File: src/rtl/regseq_pkg.sv
// Shared encodings for the register-bank command sequencer.
// Holds command ops, bank ops and the sequencer state enum.
package regseq_pkg;

  localparam logic [1:0] OP_IN   = 2'd0;
  localparam logic [1:0] OP_MOVE = 2'd1;
  localparam logic [1:0] OP_OUT  = 2'd2;
  localparam logic [1:0] OP_NOP  = 2'd3;

  localparam logic [1:0] RB_WRITE = 2'd0;
  localparam logic [1:0] RB_READ  = 2'd1;
  localparam logic [1:0] RB_IDLE  = 2'd3;

  typedef enum logic [1:0] {
    ST_IDLE,
    ST_WRITE,
    ST_READ,
    ST_MOVE_WR
  } state_t;

endpackage

File: src/rtl/regseq_shadow.sv
// 8x16 shadow copy of the register bank written by the sequencer.
// One write port, one combinational read port; clears on reset.
module regseq_shadow
  import regseq_pkg::*;
(
  input  logic        clock,
  input  logic        reset,
  input  logic        we,
  input  logic [2:0]  waddr,
  input  logic [15:0] wdata,
  input  logic [2:0]  raddr,
  output logic [15:0] rdata
);

  logic [15:0] mem [8];

  always_ff @(posedge clock) begin
    if (reset) begin
      for (int i = 0; i < 8; i++) mem[i] <= '0;
    end else if (we) begin
      mem[waddr] <= wdata;
    end
  end

  assign rdata = mem[raddr];

endmodule

File: src/rtl/reg_cmd_sequencer.sv
// Command initiator for the 8x16 register bank (IN/MOVE/OUT/NOP).
// Define REGSEQ_SHADOW_EN to serve MOVE/OUT reads from a shadow copy.
module reg_cmd_sequencer
  import regseq_pkg::*;
#(
  parameter int RD_LAT = 1
) (
  input  logic        clock,
  input  logic        reset,
  input  logic        cmd_valid,
  output logic        cmd_ready,
  input  logic [1:0]  cmd_op,
  input  logic [2:0]  cmd_src,
  input  logic [2:0]  cmd_dst,
  input  logic [15:0] cmd_data,
  output logic [2:0]  rb_code,
  output logic [15:0] rb_data,
  output logic [1:0]  rb_op,
  output logic        rb_enable,
  input  logic [15:0] rb_out,
  output logic        res_valid,
  output logic [15:0] res_data,
  output logic [15:0] cmd_count
);

  localparam logic [2:0] LAT_M1 = 3'(RD_LAT - 1);

  state_t      state, nxt_state;
  logic [2:0]  cnt, nxt_cnt;
  logic [1:0]  q_op, nxt_q_op;
  logic [2:0]  q_src, nxt_q_src;
  logic [2:0]  q_dst, nxt_q_dst;
  logic [15:0] tmp, nxt_tmp;
  logic [2:0]  nxt_code;
  logic [15:0] nxt_data;
  logic [1:0]  nxt_op;
  logic        nxt_en;
  logic        nxt_res_valid;
  logic [15:0] nxt_res_data;
  logic [15:0] nxt_count;
  logic        accept;

  assign cmd_ready = (state == ST_IDLE);
  assign accept    = cmd_valid && cmd_ready;

`ifdef REGSEQ_SHADOW_EN
  logic [15:0] sh_rdata;

  regseq_shadow u_shadow (
    .clock (clock),
    .reset (reset),
    .we    (nxt_op == RB_WRITE),
    .waddr (nxt_code),
    .wdata (nxt_data),
    .raddr (cmd_src),
    .rdata (sh_rdata)
  );
`endif

  always_comb begin
    nxt_state     = state;
    nxt_cnt       = cnt;
    nxt_q_op      = q_op;
    nxt_q_src     = q_src;
    nxt_q_dst     = q_dst;
    nxt_tmp       = tmp;
    nxt_code      = 3'd0;
    nxt_data      = 16'd0;
    nxt_op        = RB_IDLE;
    nxt_en        = 1'b0;
    nxt_res_valid = 1'b0;
    nxt_res_data  = res_data;
    nxt_count     = cmd_count;
    unique case (state)
      ST_IDLE: begin
        if (accept) begin
          nxt_count = cmd_count + 16'd1;
          nxt_q_op  = cmd_op;
          nxt_q_src = cmd_src;
          nxt_q_dst = cmd_dst;
          unique case (cmd_op)
            OP_IN: begin
              nxt_state = ST_WRITE;
              nxt_op    = RB_WRITE;
              nxt_code  = cmd_dst;
              nxt_data  = cmd_data;
            end
`ifdef REGSEQ_SHADOW_EN
            OP_MOVE: begin
              nxt_state = ST_MOVE_WR;
              nxt_tmp   = sh_rdata;
              nxt_op    = RB_WRITE;
              nxt_code  = cmd_dst;
              nxt_data  = sh_rdata;
            end
            OP_OUT: begin
              nxt_res_valid = 1'b1;
              nxt_res_data  = sh_rdata;
            end
`else
            OP_MOVE, OP_OUT: begin
              nxt_state = ST_READ;
              nxt_cnt   = LAT_M1;
              nxt_op    = RB_READ;
              nxt_en    = 1'b1;
              nxt_code  = cmd_src;
            end
`endif
            default: ;
          endcase
        end
      end
      ST_READ: begin
        if (cnt == 3'd0) begin
          // final read edge: rb_out is valid now
          if (q_op == OP_MOVE) begin
            nxt_state = ST_MOVE_WR;
            nxt_tmp   = rb_out;
            nxt_op    = RB_WRITE;
            nxt_code  = q_dst;
            nxt_data  = rb_out;
          end else begin
            nxt_state     = ST_IDLE;
            nxt_res_valid = 1'b1;
            nxt_res_data  = rb_out;
          end
        end else begin
          nxt_cnt  = cnt - 3'd1;
          nxt_op   = RB_READ;
          nxt_en   = 1'b1;
          nxt_code = q_src;
        end
      end
      ST_WRITE, ST_MOVE_WR: nxt_state = ST_IDLE;
      default: nxt_state = ST_IDLE;
    endcase
  end

  always_ff @(posedge clock) begin
    if (reset) begin
      state     <= ST_IDLE;
      cnt       <= '0;
      q_op      <= OP_NOP;
      q_src     <= '0;
      q_dst     <= '0;
      tmp       <= '0;
      rb_code   <= '0;
      rb_data   <= '0;
      rb_op     <= RB_IDLE;
      rb_enable <= 1'b0;
      res_valid <= 1'b0;
      res_data  <= '0;
      cmd_count <= '0;
    end else begin
      state     <= nxt_state;
      cnt       <= nxt_cnt;
      q_op      <= nxt_q_op;
      q_src     <= nxt_q_src;
      q_dst     <= nxt_q_dst;
      tmp       <= nxt_tmp;
      rb_code   <= nxt_code;
      rb_data   <= nxt_data;
      rb_op     <= nxt_op;
      rb_enable <= nxt_en;
      res_valid <= nxt_res_valid;
      res_data  <= nxt_res_data;
      cmd_count <= nxt_count;
    end
  end

endmodule

File: config.mk
export PLATFORM = asap7
export DESIGN_NAME = reg_cmd_sequencer
export DESIGN_NICKNAME = d
export VERILOG_FILES = /design/src/rtl/regseq_pkg.sv /design/src/rtl/regseq_shadow.sv /design/src/rtl/reg_cmd_sequencer.sv
export SDC_FILE = /design/constraint.sdc
export NUM_CORES = 1
export LEC_CHECK = 0
export CORE_AREA = 2 2 11.1 11.3
export CORNER = TC
export CTS_BUF_LIST = BUFx16f_ASAP7_75t_R
export CTS_CLUSTER_DIAMETER = 50
export DETAILED_ROUTE_END_ITERATION = 7
export DIE_AREA = 0 0 13.1 13.3
export DONT_BUFFER_PORTS = 1
export GPL_TIMING_DRIVEN = 1
export PLACE_DENSITY = 0.76
export SYNTH_ARGS = -nofsm -noshare
export SYNTH_HDL_FRONTEND = slang
export SYNTH_HIERARCHICAL = 1
export SYNTH_MINIMUM_KEEP_SIZE = 0
export SYNTH_SLANG_ARGS = --single-unit
File: constraint.sdc
# times in ps, capacitances in fF
create_clock -name clock -period 257 [get_ports clock]
set_input_delay 77.1 -clock clock [delete_from_list [all_inputs] [get_ports clock]]
set_output_delay 77.1 -clock clock [all_outputs]
set_load 5 [all_outputs]
==> results of run 1 <==
-- power groups by stage --
stage | Sequential [mW] | Clock [mW] | Combinational, mW
2_1_floorplan | 0.355 | 0 | 0.102
3_3_place_gp | 0.359 | 0 | 0.105
3_5_place_dp | 0.359 | 0 | 0.106
4_1_cts | 0.353 | 0.410 | 0.107
5_1_grt | 0.353 | 0.420 | 0.113
6_report | 0.353 | 0.407 | 0.107
-- layout by cell type, fill, tap and decap left out, types with 5 or more instances in the layout --
cell type,instances
OR2x2,14
OR3x1,11
NAND2x1,10
AO21x1,22
AND3x1,10
OA211x2,23
BUFx3,16
DFFHQNx1,66
AO32x1,19
INVx1,65
OA21x2,7
BUFx16f,10
AND2x2,25
INVx2,7
OR4x1,5
-- state kept, by name (all words and copies together), names as in the netlist, 3 cells and up --
name,cells
cnt,3
q_dst,3
cmd_count,16
rb_code,3
res_data,16
rb_data,16
q_src,3
-- path summary, 6_finish.rpt --
kind | to | start
worst min-delay path | cnt[1] | reset
worst max register to register | rb_code[2] | state[1]
worst min register to register | cmd_count[4] | cmd_count[4]
worst max-delay path | cmd_ready | state[0]
-- layer usage --
layer | up-vias | wire length [µm] | global-route usage (%)
M3 | 252 | 425 | 11.9
M2 | 1580 | 346 | 14.1
M4 | 64 | 145 | 3.48
M6 | 0 | 0 | 0
M1 | 1162 | - | -
M7 | - | 0 | 0
M5 | 0 | 70 | 3.29
-- through the flow --
stage                     utilization (%)  setup WS [ps]  instances  cell area (µm²)  power (mW)
final                                61.7           4.96        419             49.6       0.868
after global routing                 61.7          0.358        419             49.6       0.886
after CTS                            61.5           1.78        417             49.4       0.869
after detailed placement             57.0           5.86        402             45.8       0.465
after global placement               57.0           10.4        402             45.8       0.464
after floorplan                         -           8.88        343             44.3       0.458
-- worst max-delay path: stages, from the launching register on --
cell and delay, ps:
DFFHQNx2 78, NAND2x2 28, INVx2 22
-- repair_timing --
item / CTS / global route
gates resized for setup: 4 / 1
endpoints found under the setup margin: 1 / 2
hold endpoints to repair: 0 / 0
setup buffers: 0 / 2
-- cell families (layout without fill, tap and decap cells) --
| group | count (synthesis) | in the layout |
|---|---|---|
| AND/OR/NAND/NOR | 94 | 94 |
| buffers and inverters | 91 | 101 |
| AO/OA/AOI/OAI | 86 | 86 |
| flip-flops | 68 | 68 |
| XOR/XNOR | 4 | 4 |
-- cell type report --
cell class | count | area (µm²)
clock inverters | 5 | 0.306
clock buffers | 10 | 3.21
flip-flops and latches | 68 | 19.9
inverters | 68 | 3.02
multi-input cells | 184 | 19.6
fillers | 435 | 30.7
repair buffers | 18 | 1.69
well taps | 66 | 1.92
==> flow_metrics.env, run 1 <==
export IMPL_syn_inst=343
export IMPL_rsz0062_at_grt="no"
export IMPL_seqPwrFrac_pct=40.7
export IMPL_drive_above_1_share_pct=34.8
export IMPL_hold_viol=0
export IMPL_grt_pass1_wl_mm=1.46
export IMPL_worst_slew_pin_slew_ps=106
export IMPL_yosys_area_top_type="DFFHQNx1"
export IMPL_cts_buffers=9
export IMPL_slew_viol_final=0
export IMPL_place_gp_congestion=0.563
export IMPL_syn_avg_cell_area_um2=0.129
export IMPL_layout_min_cycle_time_ps=252
export IMPL_post_drt_wl_per_cell_um=2.36
export IMPL_dr_pass1_iters=4
export IMPL_start_util_pct=55.1
export IMPL_hold_slack_ps=24.9
export IMPL_outcome="finished, final reports clean"
export IMPL_dieWidth_um=13.1
export IMPL_p_per_area_nw_per_um2=17500
export IMPL_yosys_register_bits=68
export IMPL_synth_top_area_share_pct=44.8
export IMPL_vias_per_cell=7.30
export IMPL_p_clk_share_pct=47.0
export IMPL_synth_adder_area_share_pct=0
export IMPL_drc=0
export IMPL_synth_area_leaders="DFFHQNx1 (45%), INVx1 (6.6%), OA211x2 (6.1%), AO32x1 (5.0%), AND2x2 (4.9%)"
export IMPL_hold_buffers=0
export IMPL_dp_final_hpwl_um=738
export IMPL_pwr_share_comb_pct=12.4
export IMPL_nets=392
export IMPL_ioPinCount=99
export IMPL_hold_class="in2reg"
export IMPL_clk_pin_slew_worst_paths_ps=10
export IMPL_synth_nets=386
export IMPL_die_area_um2=174
export IMPL_fmax_mhz=3970
export IMPL_cts_tree="done"
export IMPL_htreeDepth=3
export IMPL_finClkSkew_ps=3.21
export IMPL_antennaDiodeCount=0
export IMPL_cts_buffer_depth=2
export IMPL_switching_share_pct=24.3
export IMPL_reg2reg_slack_ps=10
export IMPL_gr_usage_all_layers_pct=6.63
export IMPL_drv_cap=0
export IMPL_p_int_mw=0.657
export IMPL_cp_data_arrival_time_ps=175
export IMPL_slew_limit_headroom_pct=66.9
export IMPL_synth_xor_area_share_pct=1.48
export IMPL_synth_common_cells="DFFHQNx1 (68), INVx1 (67), AND2x2 (25)"
export IMPL_cp_required_ps=180
export IMPL_drtIter0Drc=73
export IMPL_synth_compound_area_share_pct=22.1
export IMPL_yosysMostFrequentCell="DFFHQNx1"
export IMPL_drtAntennaViolNets=0
export IMPL_gr_total_overflow=0
export IMPL_portBuffers=0
export IMPL_ys_seq_area_share_pct=44.8
export IMPL_synth_comb_area_leader="compound AO/OA/AOI/OAI gates"
export IMPL_async_reset_ff_share_pct=0
export IMPL_cts_root_buf="BUFx16f"
export IMPL_start_kind="flip-flop"
export IMPL_syn_area_um2=44.3
export IMPL_syn2layout_area_growth_pct=12.0
export IMPL_rows=33
export IMPL_synth_simple_area_share_pct=20.5
export IMPL_p_leak_nw=47.3
export IMPL_clock_latency_ps=46
export IMPL_end_kind="output pin"
export IMPL_setup_viol=0
export IMPL_worstRegToRegCells=5
export IMPL_final_period_utilization_pct=98.1
export IMPL_critPathKind="reg2out"
export IMPL_yosysUniqueCellTypes=37
export IMPL_cp_max_fo=6
export IMPL_wl_um=988
export IMPL_grt_pass1_vias=2830
export IMPL_yosysWarnings=32
export IMPL_die_y_um=13.3
export IMPL_routed_via_count=3058
export IMPL_cts_sinks=68
export IMPL_core_um2=80.4
export IMPL_power_switching_mw=0.211
export IMPL_irDropWorstVdd_mv=5.72
export IMPL_grt_max_degree=42
export IMPL_fin_tns_setup_ps=0
export IMPL_whs_path_depth=1
export IMPL_synth_ff_type="DFFHQNx1"
Note: power is estimated with default switching activity, not from simulation.
==> run 2: changes to the inputs <==
--- a/config.mk
+++ b/config.mk
@@ -7,3 +7,3 @@
 export LEC_CHECK = 0
-export CORE_AREA = 2 2 11.1 11.3
+export CORE_AREA = 2 2 14.3 14.5
 export CORNER = TC
@@ -12,6 +12,7 @@
 export DETAILED_ROUTE_END_ITERATION = 7
-export DIE_AREA = 0 0 13.1 13.3
+export DIE_AREA = 0 0 16.3 16.5
 export DONT_BUFFER_PORTS = 1
 export GPL_TIMING_DRIVEN = 1
-export PLACE_DENSITY = 0.76
+export PLACE_DENSITY = 0.48
+export SLEW_MARGIN = 15
 export SYNTH_ARGS = -nofsm -noshare
--- a/constraint.sdc
+++ b/constraint.sdc
@@ -4,2 +4,2 @@
 set_output_delay 77.1 -clock clock [all_outputs]
-set_load 5 [all_outputs]
+set_load 10 [all_outputs]
==> run 2 against run 1 <==
  * Non-clock buffer count rose by 11
  * Flip-flop and latch count did not move
  * Clock power fell by 6.1%
  * Critical path type unchanged
  * Critical endpoint unchanged
  * Largest power group unchanged
==> flow_metrics.env, run 2 (synthesized netlist as in run 1, its figures left out) <==
export IMPL_clock_latency_ps=47
export IMPL_dieWidth_um=16.3
export IMPL_layout_min_cycle_time_ps=257
export IMPL_slew_viol_final=0
export IMPL_placed_cells=432
export IMPL_syn2layout_area_growth_pct=15.9
export IMPL_p_leak_nw=49.4
export IMPL_htreeDepth=3
export IMPL_hold_buffers=0
export IMPL_p_per_area_nw_per_um2=17100
export IMPL_layout_commonest_cell="DFFHQNx1"
export IMPL_grt_pass1_wl_mm=1.61
export IMPL_cp_max_fo=4
export IMPL_cts_buffer_depth=2
export IMPL_fmax_mhz=3900
export IMPL_ioPinCount=99
export IMPL_drive_above_1_share_pct=37.1
export IMPL_gr_usage_all_layers_pct=4.98
export IMPL_cts_tree="done"
export IMPL_final_cell_mix="DFFHQNx1 (67), INVx1 (63), AND2x2 (25), OA211x2 (23)"
export IMPL_die_y_um=16.5
export IMPL_portBuffers=0
export IMPL_p_total_mw=0.877
export IMPL_drv_cap=0
export IMPL_clk_pin_slew_worst_paths_ps=10
export IMPL_rsz0062_at_grt="yes"
export IMPL_post_drt_wl_per_cell_um=2.45
export IMPL_cp_data_arrival_time_ps=180
export IMPL_nets=404
export IMPL_vias_per_cell=6.76
export IMPL_dr_pass1_iters=4
export IMPL_finClkSkew_ps=2.95
export IMPL_gr_total_overflow=0
export IMPL_start_kind="flip-flop"
export IMPL_irDropWorstVdd_mv=3.84
export IMPL_critical_path_top_delay_family="buffers and inverters"
export IMPL_finish_utilization_pct=34.6
export IMPL_rows=45
export IMPL_fin_cells=454
export IMPL_cts_root_buf="BUFx16f"
export IMPL_hold_class="in2reg"
export IMPL_setup_viol=0
export IMPL_wl_mm=1.11
export IMPL_die_area_um2=269
export IMPL_crit_path_top_delay_cell="DFFHQNx1"
export IMPL_drtAntennaViolNets=0
export IMPL_antennaDiodeCount=0
export IMPL_drtIter0Drc=87
export IMPL_place_gp_congestion=0.553
export IMPL_path_buf_inv=3
export IMPL_cts_buffers=9
export IMPL_slew_limit_headroom_pct=65.8
export IMPL_grt_max_degree=42
export IMPL_dp_final_hpwl_um=829
export IMPL_routed_via_count=3071
export IMPL_reg_top3="cmd_count x16, rb_data x16, res_data x16"
export IMPL_slowest_delay_ps=52
export IMPL_start_util_pct=29.9
export IMPL_fin_tns_setup_ps=0
export IMPL_final_period_utilization_pct=99.9
export IMPL_cp_required_ps=180
export IMPL_grt_pass1_vias=2848
export IMPL_worst_slew_pin_slew_ps=109
export IMPL_critPathKind="reg2out"
export IMPL_worst_slack_ps=0.345
export IMPL_outcome="finished, final reports clean"
export IMPL_path_cells="BUFx3 -> NAND2x2 -> INVx2 -> BUFx6f"
export IMPL_hold_viol=0
export IMPL_core_um2=148
export IMPL_end_kind="output pin"
export IMPL_dp_slack_ps=9.97
export IMPL_drc=0
export IMPL_cts_sinks=68
-- run 2: path summary, 6_finish.rpt --
kind                 start           end  slack [ps]  cells past startpoint
hold reg to reg     cnt[2]        cnt[2]          68                      2
setup reg to reg  state[0]  res_data[10]           4                      6
setup / recovery  state[1]     cmd_ready         0.3                      4
hold / removal       reset        cnt[1]          24                      1
-- run 2: repair_timing --
action                     CTS  global route
gates resized for setup      4             7
pin swaps                    0             3
cloned                       0             1
setup buffers                3             4
setup endpoints to repair    2            21
-- run 2: cell type report --
class	count	area [µm²]
multi-input cells	185	19.7
clock buffers	9	2.89
clock inverters	5	0.306
well taps	90	2.62
flip-flops and latches	68	19.8
fillers	713	96.9
inverters	68	3.05
repair buffers	29	2.89
-- run 2: routing by layer --
metal	share of wire (%)	wire, µm	GRT usage, %	up-vias
M7	0	0	0	-
M1	-	-	-	1187
M6	0	0	0	0
M4	13	146	3.13	74
M3	40	450	8.42	194
M2	38	424	10.1	1616
M5	8.3	93	3.12	0
-- run 2: power by group --
| group | internal (mW) | switching (mW) |
|---|---|---|
| sequential | 0.343 | 0.00584 |
| clock | 0.244 | 0.138 |
| combinational | 0.0508 | 0.0945 |
-- run 2: worst register-to-register path, stage delays in order (launching register included) --
cell and delay, ps:
DFFHQNx2 66, BUFx4f 29, BUFx6f 20, OA211x2 42, BUFx6f 23, NAND2x2 24, OA211x2 36
-- run 2: stage by stage --
| stage | cell area (µm²) | hold slack (ps) |
|---|---|---|
| 6_report | 51.3 | 23.5 |
| 5_1_grt | 51.3 | 20.8 |
| 4_1_cts | 50.7 | 22.3 |
| 3_3_place_gp | 47.1 | 68.2 |
| 2_1_floorplan | 44.3 | 54.8 |
| 3_5_place_dp | 47.1 | 68.5 |
